[src/rtl/vga_timing_pkg.sv]
// Shared 640x480 @ 60 Hz timing constants, derived sync windows and the
// coordinate/colour types used across the VGA scan slice.
package vga_timing_pkg;

   localparam int DEF_CLK_DIV     = 4;
   localparam int DEF_H_DISPLAY   = 640;
   localparam int DEF_H_FRONT     = 16;
   localparam int DEF_H_SYNC      = 96;
   localparam int DEF_H_BACK      = 48;
   localparam int DEF_V_DISPLAY   = 480;
   localparam int DEF_V_FRONT     = 10;
   localparam int DEF_V_SYNC      = 2;
   localparam int DEF_V_BACK      = 33;
   localparam bit DEF_SYNC_ACTIVE = 1'b0;

   localparam int H_TOTAL = DEF_H_DISPLAY + DEF_H_FRONT + DEF_H_SYNC + DEF_H_BACK;
   localparam int V_TOTAL = DEF_V_DISPLAY + DEF_V_FRONT + DEF_V_SYNC + DEF_V_BACK;

   localparam int HS_START = DEF_H_DISPLAY + DEF_H_FRONT;
   localparam int HS_END   = HS_START + DEF_H_SYNC - 1;
   localparam int VS_START = DEF_V_DISPLAY + DEF_V_FRONT;
   localparam int VS_END   = VS_START + DEF_V_SYNC - 1;

   localparam int COORD_W  = 10;
   localparam int COLOUR_W = 12;

   typedef logic [COORD_W-1:0]  coord_t;
   typedef logic [COLOUR_W-1:0] colour_t;

endpackage

[src/rtl/vga_scan_generator_if.sv]
// Raster bus between the scan generator (master) and the pixel renderer /
// connector side (slave).
interface vga_scan_generator_if;
   import vga_timing_pkg::*;

   colour_t colour_in;
   logic    ce;
   coord_t  x;
   coord_t  y;
   logic    video_on;
   logic    hsync;
   logic    vsync;
   colour_t vga_rgb;
   logic    frame_tick;

   modport master (
      input  colour_in,
      output ce, x, y, video_on, hsync, vsync, vga_rgb, frame_tick
   );

   modport slave (
      output colour_in,
      input  ce, x, y, video_on, hsync, vsync, vga_rgb, frame_tick
   );

endinterface

[src/rtl/pixel_tick_divider.sv]
// Divides the system clock into a one-clk-wide pixel tick every CLK_DIV clocks.
// With CLK_DIV=1 the counter never leaves zero and the tick is always high.
module pixel_tick_divider #(
   parameter int CLK_DIV = 4
) (
   input  logic clk,
   input  logic reset,
   output logic ce
);

   localparam int DW = (CLK_DIV > 1) ? $clog2(CLK_DIV) : 1;
   localparam logic [DW-1:0] LAST = DW'(CLK_DIV - 1);

   logic [DW-1:0] div;

   // Free-running modulo-CLK_DIV counter.
   always_ff @(posedge clk or posedge reset) begin
      // NOTE: sequential state uses non-blocking assignments so every flop
      // samples pre-edge values regardless of statement order.
      if (reset)
         div <= '0;
      else if (div == LAST)
         div <= '0;
      else
         div <= div + 1'b1;
   end

   assign ce = (div == LAST);

endmodule

[src/rtl/vga_scan_generator.sv]
// 640x480 raster scan generator: pixel tick, x/y counters, sync windows and a
// registered, blanked colour output aligned with the registered syncs.
module vga_scan_generator
   import vga_timing_pkg::*;
#(
   parameter int CLK_DIV     = DEF_CLK_DIV,
   parameter int H_DISPLAY   = DEF_H_DISPLAY,
   parameter int H_FRONT     = DEF_H_FRONT,
   parameter int H_SYNC      = DEF_H_SYNC,
   parameter int H_BACK      = DEF_H_BACK,
   parameter int V_DISPLAY   = DEF_V_DISPLAY,
   parameter int V_FRONT     = DEF_V_FRONT,
   parameter int V_SYNC      = DEF_V_SYNC,
   parameter int V_BACK      = DEF_V_BACK,
   parameter bit SYNC_ACTIVE = DEF_SYNC_ACTIVE
) (
   input logic                  clk,
   input logic                  reset,
   vga_scan_generator_if.master vga
);

   localparam int LINE_LEN    = H_DISPLAY + H_FRONT + H_SYNC + H_BACK;
   localparam int FRAME_LINES = V_DISPLAY + V_FRONT + V_SYNC + V_BACK;
   localparam int HS_FIRST    = H_DISPLAY + H_FRONT;
   localparam int HS_LAST     = HS_FIRST + H_SYNC - 1;
   localparam int VS_FIRST    = V_DISPLAY + V_FRONT;
   localparam int VS_LAST     = VS_FIRST + V_SYNC - 1;
   localparam logic SYNC_ON   = SYNC_ACTIVE;

   if (LINE_LEN > 1024 || FRAME_LINES > 1024) begin : g_bad_totals
      $error("vga_scan_generator: H_TOTAL and V_TOTAL must not exceed 1024");
   end
   if (CLK_DIV < 1 || CLK_DIV > 16) begin : g_bad_div
      $error("vga_scan_generator: CLK_DIV must be in 1..16");
   end

   logic    ce;
   coord_t  x_q;
   coord_t  y_q;
   logic    video_on;
   logic    hs_win;
   logic    vs_win;
   logic    line_end;
   logic    frame_end;
   colour_t rgb_q;
   logic    hsync_q;
   logic    vsync_q;
   logic    frame_tick_q;

   pixel_tick_divider #(.CLK_DIV(CLK_DIV)) u_div (
      .clk   (clk),
      .reset (reset),
      .ce    (ce)
   );

   assign line_end  = (x_q == coord_t'(LINE_LEN - 1));
   assign frame_end = line_end && (y_q == coord_t'(FRAME_LINES - 1));
   assign video_on  = (x_q < coord_t'(H_DISPLAY)) && (y_q < coord_t'(V_DISPLAY));
   assign hs_win    = (x_q >= coord_t'(HS_FIRST)) && (x_q <= coord_t'(HS_LAST));
   assign vs_win    = (y_q >= coord_t'(VS_FIRST)) && (y_q <= coord_t'(VS_LAST));

   // Raster position: x advances per pixel tick, y advances on the line wrap.
   always_ff @(posedge clk or posedge reset) begin
      if (reset) begin
         x_q <= '0;
         y_q <= '0;
      end else if (ce) begin
         if (line_end) begin
            x_q <= '0;
            y_q <= frame_end ? '0 : y_q + 1'b1;
         end else begin
            x_q <= x_q + 1'b1;
         end
      end
   end

   // Output stage: one pixel behind x/y; blanking forces zero so renderer
   // garbage outside the active area never reaches the connector.
   always_ff @(posedge clk or posedge reset) begin
      if (reset) begin
         rgb_q        <= '0;
         hsync_q      <= ~SYNC_ON;
         vsync_q      <= ~SYNC_ON;
         frame_tick_q <= 1'b0;
      end else begin
         frame_tick_q <= ce && frame_end;
         if (ce) begin
            rgb_q   <= video_on ? vga.colour_in : '0;
            hsync_q <= hs_win ? SYNC_ON : ~SYNC_ON;
            vsync_q <= vs_win ? SYNC_ON : ~SYNC_ON;
         end
      end
   end

   assign vga.ce         = ce;
   assign vga.x          = x_q;
   assign vga.y          = y_q;
   assign vga.video_on   = video_on;
   assign vga.hsync      = hsync_q;
   assign vga.vsync      = vsync_q;
   assign vga.vga_rgb    = rgb_q;
   assign vga.frame_tick = frame_tick_q;

endmodule
[src/flat_wrapper.sv]
// flat-port wrapper written by rule: the top's interface ports become plain ports
module vga_scan_generator_flat import vga_timing_pkg::*;
#(
   parameter int CLK_DIV     = DEF_CLK_DIV,
   parameter int H_DISPLAY   = DEF_H_DISPLAY,
   parameter int H_FRONT     = DEF_H_FRONT,
   parameter int H_SYNC      = DEF_H_SYNC,
   parameter int H_BACK      = DEF_H_BACK,
   parameter int V_DISPLAY   = DEF_V_DISPLAY,
   parameter int V_FRONT     = DEF_V_FRONT,
   parameter int V_SYNC      = DEF_V_SYNC,
   parameter int V_BACK      = DEF_V_BACK,
   parameter bit SYNC_ACTIVE = DEF_SYNC_ACTIVE
)
  (clk, reset, vga_colour_in, vga_ce, vga_x, vga_y, vga_video_on, vga_hsync, vga_vsync, vga_vga_rgb, vga_frame_tick);
  vga_scan_generator_if vga_i ();
  input logic clk;
  input logic reset;
  input wire logic [$bits(vga_i.colour_in)-1:0] vga_colour_in;
  output wire logic [$bits(vga_i.ce)-1:0] vga_ce;
  output wire logic [$bits(vga_i.x)-1:0] vga_x;
  output wire logic [$bits(vga_i.y)-1:0] vga_y;
  output wire logic [$bits(vga_i.video_on)-1:0] vga_video_on;
  output wire logic [$bits(vga_i.hsync)-1:0] vga_hsync;
  output wire logic [$bits(vga_i.vsync)-1:0] vga_vsync;
  output wire logic [$bits(vga_i.vga_rgb)-1:0] vga_vga_rgb;
  output wire logic [$bits(vga_i.frame_tick)-1:0] vga_frame_tick;
  assign vga_i.colour_in = vga_colour_in;
  assign vga_ce = vga_i.ce;
  assign vga_x = vga_i.x;
  assign vga_y = vga_i.y;
  assign vga_video_on = vga_i.video_on;
  assign vga_hsync = vga_i.hsync;
  assign vga_vsync = vga_i.vsync;
  assign vga_vga_rgb = vga_i.vga_rgb;
  assign vga_frame_tick = vga_i.frame_tick;
  vga_scan_generator #(.CLK_DIV(CLK_DIV), .H_DISPLAY(H_DISPLAY), .H_FRONT(H_FRONT), .H_SYNC(H_SYNC), .H_BACK(H_BACK), .V_DISPLAY(V_DISPLAY), .V_FRONT(V_FRONT), .V_SYNC(V_SYNC), .V_BACK(V_BACK), .SYNC_ACTIVE(SYNC_ACTIVE)) u_core (.clk(clk), .reset(reset), .vga(vga_i));
endmodule
[config.mk]
export PLATFORM = ihp-sg13g2
export DESIGN_NAME = vga_scan_generator_flat
export DESIGN_NICKNAME = d
export VERILOG_FILES = /design/src/rtl/vga_timing_pkg.sv /design/src/rtl/vga_scan_generator_if.sv /design/src/rtl/pixel_tick_divider.sv /design/src/rtl/vga_scan_generator.sv /design/src/flat_wrapper.sv
export SDC_FILE = /design/constraint.sdc
export NUM_CORES = 1
export LEC_CHECK = 0
export BUFFER_PORTS_ARGS = -buffer_cell sg13g2_buf_2
export CAP_MARGIN = 20
export CORE_MARGIN = 20
export CORE_UTILIZATION = 25
export CTS_BUF_LIST = sg13g2_buf_8 sg13g2_buf_16
export DETAILED_ROUTE_END_ITERATION = 8
export SETUP_SLACK_MARGIN = 0.3
export SLEW_MARGIN = 15
export SYNTH_ARGS = -nofsm -noshare
export SYNTH_HDL_FRONTEND = slang
export SYNTH_SLANG_ARGS = --single-unit
[constraint.sdc]
create_clock -name clk -period 1.5 [get_ports clk]
set_clock_uncertainty 0.15 [all_clocks]
set_input_delay 0.15 -clock clk [delete_from_list [all_inputs] [get_ports clk]]
set_output_delay 0.15 -clock clk [all_outputs]
set_load 0.05 [all_outputs]
==> impl_metrics.toml, run 1 <==
[hold_path]
hold_class = "in2reg"

[logic_synthesis]
synthTopCellsByCount = "dfrbpq_1, nand2_1, inv_1, o21ai_1, xnor2_1"
yosysSeqAreaShare_pct = 58.25
yosys-top-cells-area = "dfrbpq_1, xnor2_1, o21ai_1"
synth.cell_area_mm2 = 0.003112
yosysTopAreaCell = "dfrbpq_1"
yosysTopAreaCellShare_pct = 58.25
yosysMostFrequentCell = "dfrbpq_1"
syn_nets = 186
synth_area_per_cell_um2 = 18.09
syn_inst = 172
yosysUniqueCellTypes = 25
ys_ff_latch = 37
synth_flop_cell = "dfrbpq_1"
yosys_warnings = 1

[layout]
regArea_mm2 = 0.001842
diodes = 0
syn_to_final_growth_pct = 34.11
fillers = 798
drive_above_1_share_pct = 33.82
final_cell_count_no_fill = 272
nets = 281
multi_input_area_mm2 = 0.001139

[grt]
grt_util_all_layers_pct = 4.003
gr-total-overflow = 0
grt_first_pass_wirelength_mm = 10.13
grt_pass1_vias = 1513
antenna_found_initial = 0
grt_max_degree = 9

[detailed_routing]
drc = 0
vias_per_cell = 5.287
metal4_length_um = 56
drt_first_pass_iters = 4
dr.max_layer_used = "Metal4"
ant_nets = 0
wl_per_cell_um = 24.34
wl_metal3_mm = 3.067
drtIter0Drc = 72
drt-metal2-wl_mm = 3.496
num_vias = 1438
routed_wirelength_mm = 6.620

[floorplanning]
rows = 28
die_w_um = 151.6
dieArea_mm2 = 0.02297
ios = 51
n_tap_cell = 0
fp.dieH_um = 151.6
coreArea_mm2 = 0.01179
start_util_pct = 26.40

[critical_path]
worst-setup-path-type = "reg2reg"
crit_arrival_ps = 1130
cp.required_ps = 1400
path_max_fanout = 5
endpoint_kind = "flop"
cp-start-kind = "flop"

[power_and_ir_drop]
irDropWorstVdd_mv = 12.20
power.leakage_nw = 492.9
powerDensity_mw_per_mm2 = 517.4
finalPower_mw = 2.159

[sta]
setup_viol = 0
fin_crit_sh_pct = 82.19
final-hold-violation-count = 0
final.min_clock_period_ps = 1233
rsz0062_at_grt = "yes"
slew_headroom_pct = 90.00
worst_pin_slew_ps = 250.8
max_freq_ghz = 0.8112
slew_viol_final = 0
drv_fanout = 0
tns_ps = 0

[clock_tree]
cts_tree = "done"
clockRootBuffer = "buf_8"
clock_path_buffers = 2
worstSkewPairLatency_ps = 170
cts_max_level = 3
clkSinkCount = 37
path_clk_slew_ps = 30
cts_inserted_buffers = 9

[placed_design]
dp.cells = 229
dp_hpwl_mm = 4.902
routabilityCongestion = 0.5178
io_buffers = 50

[outcome]
outcome = "complete, no violations"

[flow_run]
maxCapViolCount = 0
==> area by class of cell <==
cell class                 count  share of cell area (%)
sequential                    37                   44.13
multi-input combinational    109                   27.30
timing repair buffer          89                   19.78
clock buffer                   9                   5.087
inverter                      21                   2.783
clock inverter                 7                  0.9130
==> cell usage in the layout, fill, tap and decap left out, types with 2 or more instances in the layout <==
cell type      count
buf_2             52
buf_1             28
inv_1             27
dfrbpq_1          21
nand2_1           20
o21ai_1           19
dfrbpq_2          16
xnor2_1           12
buf_8             10
nand4_1            8
nand3_1            7
a21oi_1            6
dlygate4sd3_1      6
and2_1             4
and4_2             4
nor2_1             4
and4_1             3
nand2_2            2
nor3_1             2
nor4_1             2
xor2_1             2
nor2b_2            2
nor2b_1            2
and3_1             2
buf_4              2
==> timing repair <==
action / 4_1_cts / 5_1_grt
setup buffers: 9 / 12
hold buffers: 6 / 0
endpoints found under the setup margin: 21 / 16
pin swaps: 4 / 8
gates resized for setup: 12 / 4
endpoints found under the hold margin: 6 / 0
==> sequential cells by signal, indices dropped and copies added (netlist names) <==
| signal | cells |
|---|---|
| u_core.vga.vga_rgb | 12 |
| u_core.vga.x | 10 |
| u_core.vga.hsync | 1 |
| u_core.vga.frame_tick | 1 |
| u_core.u_div.div | 2 |
| u_core.vga.y | 10 |
| u_core.vga.vsync | 1 |
==> through the flow <==
stage	instance area [µm²]	utilization (%)	hold slack (ps)	setup slack [ps]
after detailed placement	3614	30.67	127.4	193.3
final	4173	35.41	8.840	267.2
after global routing	4173	35.41	6.746	239.4
after global placement	3614	30.67	116.3	242.2
after CTS	4059	34.44	0.1565	305.2
after floorplan	3143	-	106.5	224.8
==> worst max-delay path, cell delays in order (launching register included) <==
cell and delay, ps:
dfrbpq_2 190, and4_2 210, and4_2 250, buf_2 110, and4_1 160, nor4_2 40
==> routing by layer <==
layer / track usage (%) / vias to the layer above
Metal1: - / 809
Metal3: 6.888 / 16
Metal5: 0 / -
Metal4: 0 / 0
Metal2: 9.396 / 613
==> final timing paths <==
kind	from	to	slack (ps)	cells after the start
min in group asynchronous	reset	u_core.vga.x[6]$_DFFE_PP0P_	180	2
worst max-delay path	u_core.u_div.div[0]$_DFF_PP0_	u_core.vga.y[9]$_DFFE_PP0P_	270	5
worst max register to register	u_core.u_div.div[0]$_DFF_PP0_	u_core.vga.y[9]$_DFFE_PP0P_	270	5
max in group asynchronous	reset	u_core.vga.vga_rgb[3]$_DFFE_PP0P_	700	3
worst min-delay path	vga_colour_in[4]	u_core.vga.vga_rgb[4]$_DFFE_PP0P_	9	3
worst min register to register	u_core.vga.vga_rgb[6]$_DFFE_PP0P_	u_core.vga.vga_rgb[6]$_DFFE_PP0P_	130	2
==> cells by family (layout without fill, tap and decap cells) <==
family	count (synthesis)	after routing	share of synthesized area (%)
DFF	37	37	58.25
buffers and inverters	26	126	5.948
AOI/OAI and AO/OA	26	26	7.637
and+or+nand+nor	68	68	21.05
muxes	1	1	0.5831
xor gates and xnor gates	14	14	6.531
==> power by group <==
| part | internal, mW | total [mW] | switching, mW |
|---|---|---|---|
| logic | 0.0321 | 0.0861 | 0.0540 |
| registers | 1.33 | 1.34 | 0.00468 |
| clock network | 0.454 | 0.735 | 0.281 |
| total | 1.82 | 2.16 | 0.339 |
No activity file was read; power rests on OpenSTA's default activity.
==> run 2, diff against run 1 <==
Settings changed: ABC_AREA from default to 1.
Clock period 1.5 ns to 1.1 ns, I/O delays scaled along.
==> run 2 against run 1 <==
Net effect: the run now ends with setup timing unresolved; largest power group unchanged; count of clock-buffer cells in the layout unchanged; highest routed layer unchanged; fmax is 1.3% lower; global-route usage rose by 0.69 points; combinational power rose by 60%; clock power is 37% higher; final area increased by 45%; cell count grew 30%.
==> impl_metrics.toml, run 2 <==
[outcome]
outcome = "finished, violations left"
violations = "setup timing"

[placed_design]
io_buffers = 50
dp_hpwl_mm = 5.468
pre_cts_ws_ps = -76.62
dp.cells = 288
placed_area_mm2 = 0.003945
routabilityCongestion = 0.4767

[clock_tree]
cts_tree = "done"
cts_max_level = 3
worstSkewPairLatency_ps = 180
clockRootBuffer = "buf_8"
path_clk_slew_ps = 30
clkSinkCount = 37
clock_path_buffers = 2
cts_inserted_buffers = 9

[grt]
grt_util_all_layers_pct = 4.691
antenna_found_initial = 0
grt_pass1_vias = 1805
gr-total-overflow = 0
grt_max_degree = 9
grt_first_pass_wirelength_mm = 11.45

[sta]
final-hold-violation-count = 0
rsz0062_at_grt = "yes"
fin_ws_ps = -148.6
setup_viol = 26
tns_ps = -1847
final.min_clock_period_ps = 1249
drv_fanout = 0
fin_crit_sh_pct = 113.5
slew_headroom_pct = 90.46
slew_viol_final = 0
hold_ws_ps = 35.01
worst_pin_slew_ps = 239.2
max_freq_ghz = 0.8009

[logic_synthesis]
yosysTopAreaCellShare_pct = 59.08
yosys_warnings = 1
synth.cell_area_mm2 = 0.003068
yosysUniqueCellTypes = 21
synth_flop_cell = "dfrbpq_1"
yosysTopAreaCell = "dfrbpq_1"
synth_area_per_cell_um2 = 16.15
syn_nets = 204
yosysMostFrequentCell = "dfrbpq_1"
ys_ff_latch = 37
yosys-top-cells-area = "dfrbpq_1, nand3_1, inv_1"
synthTopCellsByCount = "dfrbpq_1, inv_1, nand3_1, nand2_1, o21ai_1"
syn_inst = 190
yosysSeqAreaShare_pct = 59.08

[layout]
syn_to_final_growth_pct = 97.16
drive_above_1_share_pct = 45.89
nets = 362
utilization_pct = 51.77
mostFrequentLayoutCell = "buf_1"
largest_reg_flops = 12
fillers = 606
diodes = 0
stdcell_area_mm2 = 0.006049
final_cell_count_no_fill = 353
final_cell_mix = "buf_1, buf_8, inv_1, buf_2, nand3_1"

[power_and_ir_drop]
swShare_pct = 15.80
p_sw_uw = 469.4
finalPower_mw = 2.970
power.leakage_nw = 433.7
p_comb_share_pct = 4.6
power.internal_mw = 2.500
p_clk_share_pct = 33.9
irDropWorstVdd_mv = 7.712
powerDensity_mw_per_mm2 = 491.0
power_frac_seq_pct = 61.5

[floorplanning]
rows = 28
die_w_um = 150.8
ios = 51
coreArea_mm2 = 0.01168
fp.dieH_um = 150.8
n_tap_cell = 0
start_util_pct = 26.26
dieArea_mm2 = 0.02273

[detailed_routing]
ant_nets = 0
drtIter0Drc = 83
wl_per_cell_um = 23.20
routed_wirelength_mm = 8.189
vias_per_cell = 5.113
num_vias = 1805
drc = 0
drt_first_pass_iters = 4

[critical_path]
cp-start-kind = "flop"
crit_arrival_ps = 1160
worst-setup-path-type = "reg2reg"
cp.required_ps = 1010
path_max_fanout = 5
endpoint_kind = "flop"

[flow_run]
maxCapViolCount = 0

[hold_path]
hold_class = "in2async"
-- run 2: critical path, stage by stage (launching register included) --
cell,delay [ps]
dfrbpq_2,200
nand2_2,70
nor2_2,80
nand3_1,160
nor2_2,160
buf_2,130
nand2_2,80
buf_1,80
inv_1,20
-- run 2: power by group through the flow --
stage	Combinational [mW]	Clock, mW	Sequential (mW)
floorplan	0.0237	0	1.87
global placement	0.105	0	1.84
detailed placement	0.107	0	1.84
CTS	0.132	1.03	1.82
global route	0.148	1.09	1.83
finish	0.138	1.01	1.83
-- run 2: logic make-up after synthesis --
family,count (synthesis),share of synthesized area (%)
simple gates,81,22.47
buf+inv,40,7.925
compound gates,27,8.157
flops,37,59.08
xor+xnor,5,2.366
-- run 2: per-layer routing --
metal | vias up | track usage, % | share of wire [%] | routed length, µm
Metal3 | 38 | 7.094 | 40 | 3310
Metal4 | 0 | 0 | 2.1 | 175
Metal1 | 967 | - | - | -
Metal2 | 800 | 12.28 | 57 | 4704
Metal5 | - | 0 | 0 | 0
-- run 2: layout make-up --
cell class                      instances  area, µm²  share of cell area [%]
Sequential cell                        37       1853                   30.62
Timing Repair Buffer                  152       2580                   42.65
Inverter                               35      230.4                   3.809
Multi-Input combinational cell        113       1136                   18.78
Clock inverter                          7      38.10                  0.6299
Clock buffer                            9      212.3                   3.509
-- run 2: what timing repair did --
action / CTS / global route
hold buffers: 12 / 0
pin swaps: 18 / 19
setup buffers: 15 / 22
hold endpoints to repair: 12 / 0
endpoints found under the setup margin: 52 / 63
gates resized for setup: 98 / 68
-- run 2: worst paths after layout --
path	start	to	slack, ps	cells after the start
min	reset	u_core.vga.vga_rgb[10]$_DFFE_PP0P_	40	2
min in group clk	u_core.vga.vga_rgb[8]$_DFFE_PP0P_	u_core.vga.vga_rgb[8]$_DFFE_PP0P_	150	2
max	u_core.vga.x[1]$_DFFE_PP0P_	u_core.vga.frame_tick$_DFF_PP0_	-150	8
min reg2reg	u_core.vga.vga_rgb[8]$_DFFE_PP0P_	u_core.vga.vga_rgb[8]$_DFFE_PP0P_	150	2
max in group asynchronous	reset	u_core.vga.y[7]$_DFFE_PP0P_	450	3
max reg2reg	u_core.vga.x[1]$_DFFE_PP0P_	u_core.vga.frame_tick$_DFF_PP0_	-150	8
==> run 3, diff against run 2 <==
Settings changed: CORE_UTILIZATION 25 to 30, CTS_CLUSTER_SIZE from default to 4.
Clock period 1.1 ns to 1.3 ns, I/O delays scaled along.
==> run 3 against run 2 <==
Net effect: the run now ends clean; critical path depth increased by 2; cell count shrank 13%; sequential share of layout area up 11 points; fmax increased by 2.5%; combinational power decreased by 19%; power decreased by 16%; clock power decreased by 18%; count of clock-buffer cells in the layout unchanged; final area is 26% lower.
==> impl_metrics.toml, run 3 (same netlist as run 2, synthesis figures left out) <==
[grt]
grt_max_degree = 9
grt_util_all_layers_pct = 5.005
grt_first_pass_wirelength_mm = 10.69
antenna_found_initial = 0
grt_pass1_vias = 1694
gr-total-overflow = 0

[clock_tree]
clockRootBuffer = "buf_8"
cts_max_level = 3
worstSkewPairLatency_ps = 170
clock_path_buffers = 2
cts_tree = "done"
clkSinkCount = 37
cts_inserted_buffers = 9
path_clk_slew_ps = 30

[layout]
syn_to_final_growth_pct = 46.07
mostFrequentLayoutCell = "buf_2"
nets = 318
final_cell_count_no_fill = 307
drive_above_1_share_pct = 39.09
largest_reg_flops = 12
final_cell_mix = "buf_2, inv_1, buf_1"
stdcell_area_mm2 = 0.004482
diodes = 0

[critical_path]
worst-setup-path-type = "reg2reg"
reg2reg_slack_ps = 80
path_max_fanout = 2
reg2reg_depth = 10
r2r_end = "u_core.vga.x[5]$_DFFE_PP0P_"
crit_arrival_ps = 1110
r2r-start = "u_core.vga.x[1]$_DFFE_PP0P_"
cp-start-kind = "flop"
cp.required_ps = 1200
setup.worst_path.end = "u_core.vga.x[5]$_DFFE_PP0P_"
endpoint_kind = "flop"
crit_start = "u_core.vga.x[1]$_DFFE_PP0P_"

[floorplanning]
die_w_um = 141.1
start_util_pct = 30.97
coreArea_mm2 = 0.009907
dieArea_mm2 = 0.01992
fp.dieH_um = 141.1
n_tap_cell = 0
rows = 26
ios = 51

[detailed_routing]
wl_per_cell_um = 22.69
drtIter0Drc = 62
drt_first_pass_iters = 4
drc = 0
vias_per_cell = 5.218
num_vias = 1602
ant_nets = 0
routed_wirelength_mm = 6.965

[sta]
final.min_clock_period_ps = 1218
max_freq_ghz = 0.8211
tns_ps = 0
drv_fanout = 0
slew_headroom_pct = 91.17
worst_pin_slew_ps = 221.4
fin_crit_sh_pct = 93.69
rsz0062_at_grt = "yes"
slew_viol_final = 0
final-hold-violation-count = 0
setup_viol = 0

[power_and_ir_drop]
power.leakage_nw = 366.8
p_sw_uw = 380.9
p_clk_share_pct = 33.4
power_frac_seq_pct = 62.1
swShare_pct = 15.31
p_comb_share_pct = 4.5
irDropWorstVdd_mv = 4.588
power.internal_mw = 2.107
powerDensity_mw_per_mm2 = 555.1

[outcome]
outcome = "complete, no violations"

[placed_design]
routabilityCongestion = 0.4920
dp_hpwl_mm = 5.018
placed_area_mm2 = 0.003689
io_buffers = 50
dp.cells = 255

[flow_run]
maxCapViolCount = 0

[hold_path]
hold_class = "in2async"
## run 3: cell count changes in the layout (fill, tap and decap cells not counted), moves of 5 or more
cell,change
buf_8,-27
buf_4,-5
buf_2,+20
buf_1,-13
buf_16,-19
## run 3: worst min-delay path by stage
stage | slack (ps) | to | cells past startpoint
floorplan | 80 | u_core.vga.vga_rgb[0]$_DFFE_PP0P_ | 2
global placement | 120 | u_core.u_div.div[0]$_DFF_PP0_ | 1
detailed placement | 130 | u_core.u_div.div[1]$_DFF_PP0_ | 1
CTS | 50 | u_core.vga.vga_rgb[6]$_DFFE_PP0P_ | 2
global route | 50 | u_core.vga.vga_rgb[6]$_DFFE_PP0P_ | 2
finish | 60 | u_core.vga.vga_rgb[6]$_DFFE_PP0P_ | 2
## run 3: what timing repair did
item / CTS / global route
setup buffers: 22 / 4
hold endpoints to repair: 12 / 0
pin swaps: 9 / 7
endpoints found under the setup margin: 32 / 34
resized for setup: 21 / 12
hold buffers: 12 / 0
## run 3: per-stage QoR
| stage | hold slack, ps | total power, mW | utilization (%) | setup slack, ps |
|---|---|---|---|---|
| floorplan | 83.12 | 1.605 | - | 63.58 |
| global placement | 117.7 | 1.644 | 37.23 | 40.12 |
| detailed placement | 126.6 | 1.645 | 37.23 | 59.18 |
| CTS | 49.23 | 2.508 | 44.41 | 147.8 |
| global route | 53.30 | 2.566 | 45.24 | 17.82 |
| finish | 58.35 | 2.488 | 45.24 | 82.07 |
## run 3: power groups by stage
stage / clock network (mW) / logic, mW / registers, mW
final: 0.831 / 0.112 / 1.55
after global routing: 0.901 / 0.119 / 1.55
after CTS: 0.850 / 0.113 / 1.55
after detailed placement: 0 / 0.0900 / 1.56
after global placement: 0 / 0.0897 / 1.55
after floorplan: 0 / 0.0201 / 1.58
## run 3: worst max-delay path, stage by stage, from the launching register on
cell,delay (ps)
dfrbpq_2,190
nand2_2,60
nor2_2,70
nand3_1,130
buf_1,100
buf_1,70
buf_1,60
buf_1,60
buf_1,60
and2_1,70
nor3_2,60
## run 3: final cells by class
cell class | instances | area [µm²]
timing repair buffer | 108 | 1096
sequential | 37 | 1853
clock buffer | 9 | 212.3
clock inverter | 5 | 27.22
fill | 608 | 5425
multi-input combinational | 113 | 1090
inverter | 35 | 203.2
## run 3: per-layer routing
metal   track usage (%)  vias to the layer above  part of all wire, %  wire length [µm]
Metal1                -                      871                    -                 -
Metal2            12.80                      711                   55              3848
Metal3            7.838                       20                   43              3017
Metal4                0                        0                  1.4                99
Metal5                0                        -                    0                 0
